**config.mk**
```make
export PLATFORM = asap7
export DESIGN_NAME = instr_rom_arbiter
export DESIGN_NICKNAME = d
export VERILOG_FILES = /design/src/rtl/instr_rom_arbiter.sv
export SDC_FILE = /design/constraint.sdc
export NUM_CORES = 1
export LEC_CHECK = 0
export ABC_AREA = 0
export ABC_CLOCK_PERIOD_IN_PS = 890
export BUFFER_PORTS_ARGS = -buffer_cell BUFx3_ASAP7_75t_R
export CAP_MARGIN = 20
export CORE_UTILIZATION = 52
export CORNER = WC
export CTS_BUF_LIST = BUFx8_ASAP7_75t_R
export DETAILED_ROUTE_END_ITERATION = 8
export PLACE_DENSITY_LB_ADDON = 0.2
export SLEW_MARGIN = 20
export SYNTH_ARGS = -nofsm -noshare
export SYNTH_HDL_FRONTEND = slang
export SYNTH_SLANG_ARGS = --single-unit
```
**constraint.sdc**
```tcl
# times in ps, capacitances in fF
create_clock -name clk -period 890 [get_ports clk]
set_input_delay 44.5 -clock clk [delete_from_list [all_inputs] [get_ports clk]]
set_output_delay 44.5 -clock clk [all_outputs]
set_load 1 [all_outputs]
```
**src/rtl/instr_rom_arbiter.sv**
```systemverilog
// -----------------------------------------------------------------------------
// instr_rom_arbiter
//
// Shares one combinational-read instruction ROM port between the instruction
// fetch requester (IF) and the load/store requester (LS). It grants at most
// one access per cycle. LS has default priority. IF is forced through after
// MAX_LS_STREAK consecutive LS grants that IF spent waiting. Read data is
// registered, so every granted access returns its response exactly one cycle
// later. Misaligned or out-of-range addresses still complete in one cycle,
// with zero data and the error flag set.
//
// Ports
//   clk        in   1   clock, posedge
//   rst        in   1   asynchronous active-low reset
//   if_req     in   1   fetch request
//   if_addr    in   32  fetch byte address
//   if_gnt     out  1   fetch accepted this cycle (combinational)
//   if_flush   in   1   drop the fetch response presented this cycle
//   if_rvalid  out  1   fetch response valid
//   if_rdata   out  32  fetch data
//   if_err     out  1   fetch error, qualified by if_rvalid
//   ls_req     in   1   load request
//   ls_addr    in   32  load byte address
//   ls_gnt     out  1   load accepted this cycle (combinational)
//   ls_rvalid  out  1   load response valid
//   ls_rdata   out  32  load data
//   ls_err     out  1   load error, qualified by ls_rvalid
//   rom_addr   out  32  byte address to the ROM (0 when nothing is granted)
//   rom_rdata  in   32  ROM read data (combinational)
// -----------------------------------------------------------------------------
module instr_rom_arbiter #(
    parameter int unsigned DEPTH         = 4096,
    parameter logic [31:0] BASE_ADDR     = 32'h0000_0000,
    parameter int unsigned MAX_LS_STREAK = 4
) (
    input  logic        clk,
    input  logic        rst,
    input  logic        if_req,
    input  logic [31:0] if_addr,
    output logic        if_gnt,
    input  logic        if_flush,
    output logic        if_rvalid,
    output logic [31:0] if_rdata,
    output logic        if_err,
    input  logic        ls_req,
    input  logic [31:0] ls_addr,
    output logic        ls_gnt,
    output logic        ls_rvalid,
    output logic [31:0] ls_rdata,
    output logic        ls_err,
    output logic [31:0] rom_addr,
    input  logic [31:0] rom_rdata
);

    localparam int unsigned           STREAK_W   = $clog2(MAX_LS_STREAK + 1);
    localparam logic [STREAK_W-1:0]   STREAK_MAX = STREAK_W'(MAX_LS_STREAK);
    localparam logic [STREAK_W-1:0]   STREAK_ONE = STREAK_W'(1);
    localparam logic [31:0]           DEPTH_W    = 32'(DEPTH);

    // Address check. The offset wraps in 32-bit arithmetic, so addresses below
    // the base become huge and fail the range test.
    function automatic logic addr_err_f(input logic [31:0] addr);
        logic [31:0] off;
        off = addr - BASE_ADDR;
        return (addr[1:0] != 2'b00) || ((off >> 2) >= DEPTH_W);
    endfunction

    logic [STREAK_W-1:0] streak_r;
    logic [STREAK_W-1:0] streak_next_s;
    logic                force_if_s;
    logic                if_err_s;
    logic                ls_err_s;
    logic                if_rvalid_r;
    logic                if_err_r;
    logic [31:0]         if_rdata_r;
    logic                ls_rvalid_r;
    logic                ls_err_r;
    logic [31:0]         ls_rdata_r;

    // Arbitration: LS wins unless IF has waited out a full LS streak.
    always_comb begin
        force_if_s = 1'b0;
        if_gnt     = 1'b0;
        ls_gnt     = 1'b0;
        if (if_req && (streak_r == STREAK_MAX)) begin
            force_if_s = 1'b1;
        end else begin
            force_if_s = 1'b0;
        end
        if (ls_req && !force_if_s) begin
            ls_gnt = 1'b1;
        end else if (if_req) begin
            if_gnt = 1'b1;
        end else begin
            if_gnt = 1'b0;
            ls_gnt = 1'b0;
        end
    end

    // ROM address mux from the granted requester.
    always_comb begin
        rom_addr = 32'h0000_0000;
        if (if_gnt) begin
            rom_addr = if_addr;
        end else if (ls_gnt) begin
            rom_addr = ls_addr;
        end else begin
            rom_addr = 32'h0000_0000;
        end
    end

    // Streak bookkeeping: counts only LS grants that IF spent waiting.
    always_comb begin
        streak_next_s = streak_r;
        if (!if_req || if_gnt) begin
            streak_next_s = {STREAK_W{1'b0}};
        end else if (ls_gnt && (streak_r < STREAK_MAX)) begin
            streak_next_s = streak_r + STREAK_ONE;
        end else begin
            streak_next_s = streak_r;
        end
    end

    // Error flags for the addresses currently on the request ports.
    always_comb begin
        if_err_s = addr_err_f(if_addr);
        ls_err_s = addr_err_f(ls_addr);
    end

    // Response pipeline and streak register; rdata holds when nothing is granted.
    always_ff @(posedge clk or negedge rst) begin
        if (!rst) begin
            streak_r    <= {STREAK_W{1'b0}};
            if_rvalid_r <= 1'b0;
            if_err_r    <= 1'b0;
            if_rdata_r  <= 32'h0000_0000;
            ls_rvalid_r <= 1'b0;
            ls_err_r    <= 1'b0;
            ls_rdata_r  <= 32'h0000_0000;
        end else begin
            streak_r    <= streak_next_s;
            if_rvalid_r <= if_gnt;
            if_err_r    <= if_gnt && if_err_s;
            ls_rvalid_r <= ls_gnt;
            ls_err_r    <= ls_gnt && ls_err_s;
            if (if_gnt) begin
                if_rdata_r <= if_err_s ? 32'h0000_0000 : rom_rdata;
            end else begin
                if_rdata_r <= if_rdata_r;
            end
            if (ls_gnt) begin
                ls_rdata_r <= ls_err_s ? 32'h0000_0000 : rom_rdata;
            end else begin
                ls_rdata_r <= ls_rdata_r;
            end
        end
    end

    // A flush arriving with the fetch response suppresses it in that same cycle.
    always_comb begin
        if_rvalid = if_rvalid_r && !if_flush;
        if_err    = if_err_r && !if_flush;
        if_rdata  = if_rdata_r;
        ls_rvalid = ls_rvalid_r;
        ls_err    = ls_err_r;
        ls_rdata  = ls_rdata_r;
    end

endmodule

```
Word level (Yosys, flattened, before mapping)
Cells that the tools add are included.
Widths: inputs -> output; s select.
{ "op_classes": {"add_sub_neg": 1, "n_lt_le_gt_ge": 3, "eq_ne": 1, "n_mux": 10, "n_reduce_logical": 16} }
{ "ops": {"columns": ["cell", "n"], "rows": [
  ["$mux 32", 4],
  ["$ge 30x13->1 const B", 2],
  ["$logic_and 1x1->1", 7],
  ["$mux 3", 2],
  ["$reduce_bool 2->1", 3],
  ["$mux 1", 4],
  ["$add 3x1->3 const B", 1],
  ["$eq 3x3->1 const B", 1],
  ["$logic_not 1->1", 3],
  ["$logic_or 1x1->1", 3],
  ["$lt 3x3->1 const B", 1]
]} }
{ "word_totals": {"reg_bits": 71, "input_bits": 101, "out_inout_bits": 102, "wordCells": 38} }

Logic depth before layout (Yosys ltp)
Gate-level depths: netlist of the first run.
{ "logic_depth": {"depth_word": 9, "mapped_depth": 6, "mapped_depth_nobuf": 5} }

Worst setup path before layout of the first run
Ideal clock, no wire load.
{ "synth_timing": {"path_type": "reg-to-reg", "from": "reg streak_r[0]", "to": "reg ls_rdata_r[10] (netlist: ls_rdata[10])", "setup_time_ps": 34.3, "arrival_ps": 346.4, "t_required_ps": 855.7, "setup_slack_ps": 509.3, "stages_incl_launch_ff": 7, "path_buffers": 1, "synth_period_minus_slack_ps": 380.7, "path_cell_list": "DFFASRHQNx1 > AND2x4 > AO31x2 > INVx4 > AND4x2 > BUFx6f > AO22x2"} }
{ "synth_via": {"elab_chain_cells": 6} }
{ "synth_lines": {"columns": ["element", "line", "text"], "rows": [
  ["start, declared", "68", "logic [STREAK_W-1:0] streak_r;"],
  ["start signal, assigned", "133", "streak_r <= {STREAK_W{1'b0}};"],
  ["start signal, assigned", "141", "streak_r <= streak_next_s;"],
  ["$eq 3x3->1", "85", "if (if_req && (streak_r == STREAK_MAX)) begin"],
  ["$logic_and 1x1->1", "85", null],
  ["$mux 1", "85", null],
  ["$logic_not 1->1", "90", "if (ls_req && !force_if_s) begin"],
  ["$logic_and 1x1->1", "90", null],
  ["$mux 1", "90", null],
  ["end signal, assigned", "152", "ls_rdata_r <= ls_err_s ? 32'h0000_0000 : rom_rdata;"],
  ["end signal, assigned", "154", "ls_rdata_r <= ls_rdata_r;"],
  ["end, declared", "78", "logic [31:0] ls_rdata_r;"]
]} }
Every way passes these cells.
A chain may end at the register's enable or synchronous reset.

Worst setup path in the final report of the first run
{ "layout_timing": {"from": "reg streak_r[2]", "to": "out rom_addr[12]"} }
{ "layout_via": {"elab_chain_cells": 8, "elab_cells_between_ends": 9, "cone_classes": "eq/ne (1); mux (5); reduce/logical (3)"} }
{ "layout_lines": {"columns": ["element", "line", "text"], "rows": [
  ["$eq 3x3->1 *", "85", null],
  ["$logic_and 1x1->1 *", "85", null],
  ["$mux 1 *", "85", null],
  ["$logic_not 1->1 *", "90", null],
  ["$logic_and 1x1->1 *", "90", null],
  ["$mux 1", "90", null],
  ["$mux 32", "105", "end else if (ls_gnt) begin"],
  ["$mux 32 *", "103", "if (if_gnt) begin"],
  ["end, declared", "51", "output logic [31:0] rom_addr,"]
]} }
Mark *: on every way between the ends. The rest lies on a longest branch, timed or not.

==> impl_metrics.yaml, run 1 <==
global_routing:
  grt-ovfl-total: 0
  grt.total_usage_pct: 12.19
  grt_pass1_wl_mm: 2.184
  first_global_vias: 4541
  grt_max_degree: 42
synth:
  ys_seq_area_share_pct: 52.83
  syn_inst: 329
  yosys.cell_types.count: 24
  yosysWarnings: 1
  syn_avg_cell_area_um2: 0.1548
  synth.cell_area_um2: 50.94
  ys_seq_elements: 71
floorplan:
  fp-row-count: 36
  start_util_pct: 53.33
  die_h_um: 11.90
  die_x_um: 11.90
  die_area_um2: 141.5
  io-pin-count: 203
  design.core.area_um2: 95.53
final_layout:
  fill_cells: 482
  nets: 729
  area_growth_syn_to_layout_pct: 50.71
  fin_area_um2: 76.78
  diodes: 0
  fin_util_pct: 80.37
  drive_gt1_share_pct: 51.18
timing:
  tightest_slew_ps: 218.5
  maxSlewViolCount: 0
  fin_skew_ps: 3.400
  finalSetupTns_ps: 0
  setup_viol: 0
  whs_ps: 13.25
  slew_headroom_pct: 31.71
  rsz0062_at_grt: "no"
  max_freq_ghz: 1.581
  finalCritPeriodShare_pct: 71.05
  final_hold_viol_count: 0
  period_minus_slack_ps: 632.4
clocking:
  post-cts-setup-buffer-count: 0
  cts_max_level: 3
  numCtsBuffers: 9
  insertion_delay_ps: 73
  cts_buffer_depth: 2
  cts_root_buf: "BUFx8"
  clk_pin_slew_worst_paths_ps: 25
  cts_tree: "built"
  cts.sinks: 71
flow_run:
  maxCapViolCount: 0
critical_path:
  worstSetupPathType: "flip-flop to output pin"
  cp_max_fo: 41
  required_ps: 846
  cp-start-kind: "flip-flop"
  critPathArrivalTime_ps: 588
  cp-end-kind: "output pin"
pwr:
  p_per_area_nw_per_um2: 1684
  power.total_uw: 129.3
  p_leak_uw: 0.9623
  ir_drop_mv: 0.8063
place:
  gp_congestion: 0.5854
  io_buffers: 202
  placed_cell_area_um2: 71.76
  hpwl_mm: 1.069
routing:
  antenna_left: 0
  firstDrtPassIters: 4
  wl_mm: 1.421
  drt-m2-wl_um: 430
  wl_m4_um: 215
  route.detailed.drc: 0
  viasPerCell: 6.533
  vias: 4606
  wl_m3_um: 656
  wire_per_inst_um: 2.016
  drtIter0Drc: 97
status:
  status: "completed"
worst_hold_path:
  hold_path.class: "primary input to async pin"
[area by class of cell]
type                       instances  area [µm²]  share of cell area (%)
tap                               72       2.100                   2.735
clock inverter                     6      0.4374                  0.5697
tie                               71       3.106                   4.045
clock buffer                      10       1.750                   2.279
sequential                        71       26.91                   35.06
multi-input combinational        161       18.52                   24.12
inverter                          73       3.237                   4.216
timing repair buffer             241       20.72                   26.98
[per-stage QoR]
step	std cells	setup slack (ps)
after global placement	653	339.4
after floorplan	399	509.3
after CTS	703	257.6
after detailed placement	653	326.0
final	705	257.6
after global routing	705	232.0
[power breakdown]
group	switching (µW)	internal, µW
Combinational	12.3	15.0
Clock	27.7	31.9
Sequential	0.276	41.1
[critical path, stage by stage (launching register included)]
cell and delay [ps]:
DFFASRHQNx1 109, INVx1 47, AO31x2 98, BUFx2 140, AND3x1 61, AO21x1 27, BUFx3 27
[cells in the final DEF (no fill, tap or decap)]
cell,n
BUFx3,202
DFFASRHQNx1,71
AND5x2,1
OR3x1,1
NAND2x1,2
OR4x1,10
AO21x1,33
INVx3,2
BUFx10,1
BUFx2,37
NOR2x1,7
XNOR2x2,1
INVx2,1
INVx4,2
AO22x1,4
MAJx2,1
AO22x2,60
INVx5,1
BUFx8,10
AND3x1,35
OAI21x1,1
AO31x2,1
INVx1,73
TIEHIx1,71
AND4x2,1
AND4x1,1
BUFx6f,1
OA21x2,1
AND2x4,1
[synthesized netlist by cell type]
cell,number,area (µm²)
INVx1,72,3.149
DFFASRHQNx1,71,26.91
AO22x2,60,8.748
AND3x1,35,3.062
AO21x1,33,2.887
BUFx2,13,0.9477
OR4x1,10,1.021
BUFx6f,7,1.021
NOR2x1,7,0.6124
AO22x1,4,0.5249
BUFx3,3,0.2624
NAND2x1,2,0.1750
AND2x4,1,0.1458
AND4x1,1,0.1021
AND4x2,1,0.1166
AND5x2,1,0.2916
AO31x2,1,0.2333
INVx4,1,0.08748
MAJx2,1,0.1312
OA21x2,1,0.1021
OAI21x1,1,0.1166
OR3x1,1,0.08748
TIEHIx1,1,0.04374
XNOR2x2,1,0.1604
[worst paths after layout]
kind	startpoint	to	slack [ps]	depth (start not counted)
hold / removal	rst	if_rdata[11]$_DFFE_PN0P_	13	2
hold reg to reg	if_rdata[28]$_DFFE_PN0P_	if_rdata[28]$_DFFE_PN0P_	104	2
max in group asynchronous	rst	ls_rdata[7]$_DFFE_PN0P_	643	5
min in group clk	ls_req	streak_r[0]$_DFFE_PN0P_	21	3
setup / recovery	streak_r[2]$_DFFE_PN0P_	rom_addr[12]	258	6
setup reg to reg	streak_r[0]$_DFFE_PN0P_	ls_rdata[0]$_DFFE_PN0P_	315	5
[registers in the layout, summed over array words and instances, names as in the netlist]
name,cells
if_rvalid_r,1
streak_r,3
if_err_r,1
ls_rvalid,1
ls_rdata,32
if_rdata,32
ls_err,1
[cell families after synthesis]
group	count (synthesis)	synth area share (%)
buffers and inverters	96	10.73
XOR/XNOR	1	0.3148
AO/OA/AOI/OAI	100	24.76
flip-flops	71	52.83
adder cells (fa/ha/maj)	1	0.2576
other	1	0.08586
AND/OR/NAND/NOR	59	11.02
[per-layer routing]
metal | track usage [%] | share of wire [%] | vias up
M1 | - | - | 1649
M2 | 24.27 | 30 | 2399
M3 | 23.97 | 46 | 442
M4 | 6.825 | 15 | 116
M5 | 5.421 | 8.4 | 0
M6 | 0 | 0 | 0
M7 | 0 | 0 | -
[timing repair]
| action | CTS | global route |
|---|---|---|
| endpoints found under the hold margin | 97 | 0 |
| gates resized for setup | 0 | 0 |
| hold buffers | 34 | 0 |
Note: power is estimated with default switching activity, not from simulation.
==> inputs of run 2 (changes only) <==
--- a/config.mk
+++ b/config.mk
@@ -6,10 +6,10 @@
 export NUM_CORES = 1
 export LEC_CHECK = 0
 export ABC_AREA = 0
-export ABC_CLOCK_PERIOD_IN_PS = 890
+export ABC_CLOCK_PERIOD_IN_PS = 660
 export BUFFER_PORTS_ARGS = -buffer_cell BUFx3_ASAP7_75t_R
 export CAP_MARGIN = 20
-export CORE_UTILIZATION = 52
+export CORE_UTILIZATION = 49
 export CORNER = WC
 export CTS_BUF_LIST = BUFx8_ASAP7_75t_R
 export DETAILED_ROUTE_END_ITERATION = 8
==> constraint.sdc (replaced) <==
# times in ps, capacitances in fF
create_clock -name clk -period 660 [get_ports clk]
set_input_delay 33 -clock clk [delete_from_list [all_inputs] [get_ports clk]]
set_output_delay 33 -clock clk [all_outputs]
set_load 1 [all_outputs]
==> run 2 against run 1 <==
  * Sequential cell count stayed put
  * Via count is 2.7% lower
  * Setup slack worse by 150 ps
  * Global-route usage is 1.2 points lower
  * Utilization is 3.6 points lower
  * Register-to-register slack worse by 95 ps
  * Combinational power is 37% higher
  * Hold slack worse by 3.5 ps
  * First-iteration DRC count is 13% lower
  * Clock power is 47% higher
==> impl_metrics.yaml, run 2 (synthesis gave the netlist of run 1 again) <==
status:
  status: "completed"
clocking:
  numCtsBuffers: 9
  clk_pin_slew_worst_paths_ps: 21
  cts_buffer_depth: 2
  insertion_delay_ps: 74
  cts_root_buf: "BUFx8"
  cts_tree: "built"
  cts_max_level: 3
  post-cts-setup-buffer-count: 0
  cts.sinks: 71
routing:
  viasPerCell: 6.294
  antenna_left: 0
  vias: 4481
  wire_per_inst_um: 1.896
  firstDrtPassIters: 4
  drtIter0Drc: 84
  route.detailed.drc: 0
  wl_mm: 1.350
timing:
  tightest_slew_ps: 223.3
  setup_viol: 0
  maxSlewViolCount: 0
  finalSetupTns_ps: 0
  rsz0062_at_grt: "no"
  fin_skew_ps: 3.531
  slew_headroom_pct: 30.22
  whs_ps: 9.775
  period_minus_slack_ps: 556.2
  finalCritPeriodShare_pct: 84.28
  max_freq_ghz: 1.798
  final_hold_viol_count: 0
  fin_ws_ps: 103.8
floorplan:
  design.core.area_um2: 101.4
  die_area_um2: 148.7
  fp-row-count: 37
  io-pin-count: 203
  die_h_um: 12.20
  start_util_pct: 50.23
  die_x_um: 12.20
place:
  dp_slack_ps: 155.0
  gp_congestion: 0.5892
  io_buffers: 202
  placed_cell_area_um2: 71.91
  hpwl_mm: 1.022
critical_path:
  worstReg2RegStart: "streak_r[0]$_DFFE_PN0P_"
  cp-start-kind: "flip-flop"
  critPathArrivalTime_ps: 523
  reg2reg_depth: 5
  worstSetupPathType: "flip-flop to output pin"
  required_ps: 627
  startpoint: "streak_r[2]$_DFFE_PN0P_"
  cp-end-kind: "output pin"
  cp_max_fo: 64
global_routing:
  grt_busiest_layer: "M2"
  grt-ovfl-total: 0
  use_m3_pct: 20.73
  grt.total_usage_pct: 11.04
  first_global_vias: 4397
  use_m2_pct: 22.30
  grt_max_degree: 65
  grt_pass1_wl_mm: 2.119
  use_m4_pct: 7.351
pwr:
  p_comb_share_pct: 21.1
  p_sw_uw: 51.51
  ir_drop_mv: 1.315
  p_per_area_nw_per_um2: 2341
  p_leak_uw: 0.9818
  p_clk_share_pct: 48.2
  power_frac_seq_pct: 30.7
  p_sw_share_pct: 28.27
  internal_power_uw: 129.7
final_layout:
  diodes: 0
  drive_gt1_share_pct: 51.57
  nets: 734
  area_growth_syn_to_layout_pct: 52.75
  layout_commonest_cell: "BUFx3"
  fin_area_um2: 77.81
  mostFrequentLayoutCells: "BUFx3 (204), INVx1 (73), DFFASRHQNx1 (71), TIEHIx1 (71), AO22x2 (60)"
worst_hold_path:
  worstHoldStart: "ls_req"
  hold_path.class: "primary input to flip-flop"
  hold_path_depth: 3
flow_run:
  maxCapViolCount: 0
==> run 2: cell types whose count changed in the layout (fill, tap and decap cells not counted), sizes merged <==
cell and change:
BUF +8, INV -3
==> run 2: layout make-up <==
class	count	area [µm²]
Sequential cell	71	26.91
Fill cell	535	23.61
Timing Repair Buffer	246	21.42
Multi-Input combinational cell	161	18.52
Inverter	73	3.237
Tie cell	71	3.106
Clock buffer	13	2.274
Tap cell	74	2.158
Clock inverter	3	0.1895
==> run 2: per-stage QoR <==
step                      cells  utilization (%)  total power, µW
after global routing        712            76.73            188.3
after floorplan             399                -            71.03
final                       712            76.73            182.2
after CTS                   705            75.70            181.2
after detailed placement    656            70.90            91.39
after global placement      656            70.90            91.18
==> run 2: worst max-delay path, cell delays in order, from the launching register on <==
cell,delay [ps]
DFFASRHQNx1,105
INVx1,46
AO31x2,51
BUFx3,116
AND3x1,63
AO21x1,28
BUFx3,28
==> run 2: metal layers <==
metal	vias to the layer above	wire, µm	part of all wire, %
M7	-	0	0
M6	0	0	0
M5	0	100	7.4
M4	114	208	15
M3	388	611	45
M2	2320	430	32
M1	1659	-	-
==> run 2: final timing paths <==
| kind | to | slack [ps] |
|---|---|---|
| worst max-delay path | rom_addr[7] | 104 |
| worst min-delay path | streak_r[2]$_DFFE_PN0P_ | 10 |
| worst max register to register | ls_rdata[2]$_DFFE_PN0P_ | 220 |
| worst min register to register | ls_rdata[26]$_DFFE_PN0P_ | 103 |
| max in group asynchronous | if_rdata[31]$_DFFE_PN0P_ | 532 |
| min in group asynchronous | ls_rdata[6]$_DFFE_PN0P_ | 23 |
==> run 2: power by group through the flow <==
stage	registers [µW]	logic (µW)	clock network [µW]
2_1_floorplan	57.2	13.8	0
3_3_place_gp	57.3	33.9	0
3_5_place_dp	57.3	34.1	0
4_1_cts	56.0	36.9	88.3
5_1_grt	55.9	40.3	92.0
6_report	56.0	38.4	87.8
==> run 2: what timing repair did <==
item	4_1_cts	5_1_grt
endpoints found under the hold margin	67	27
gates resized for setup	0	0
hold buffers	33	3
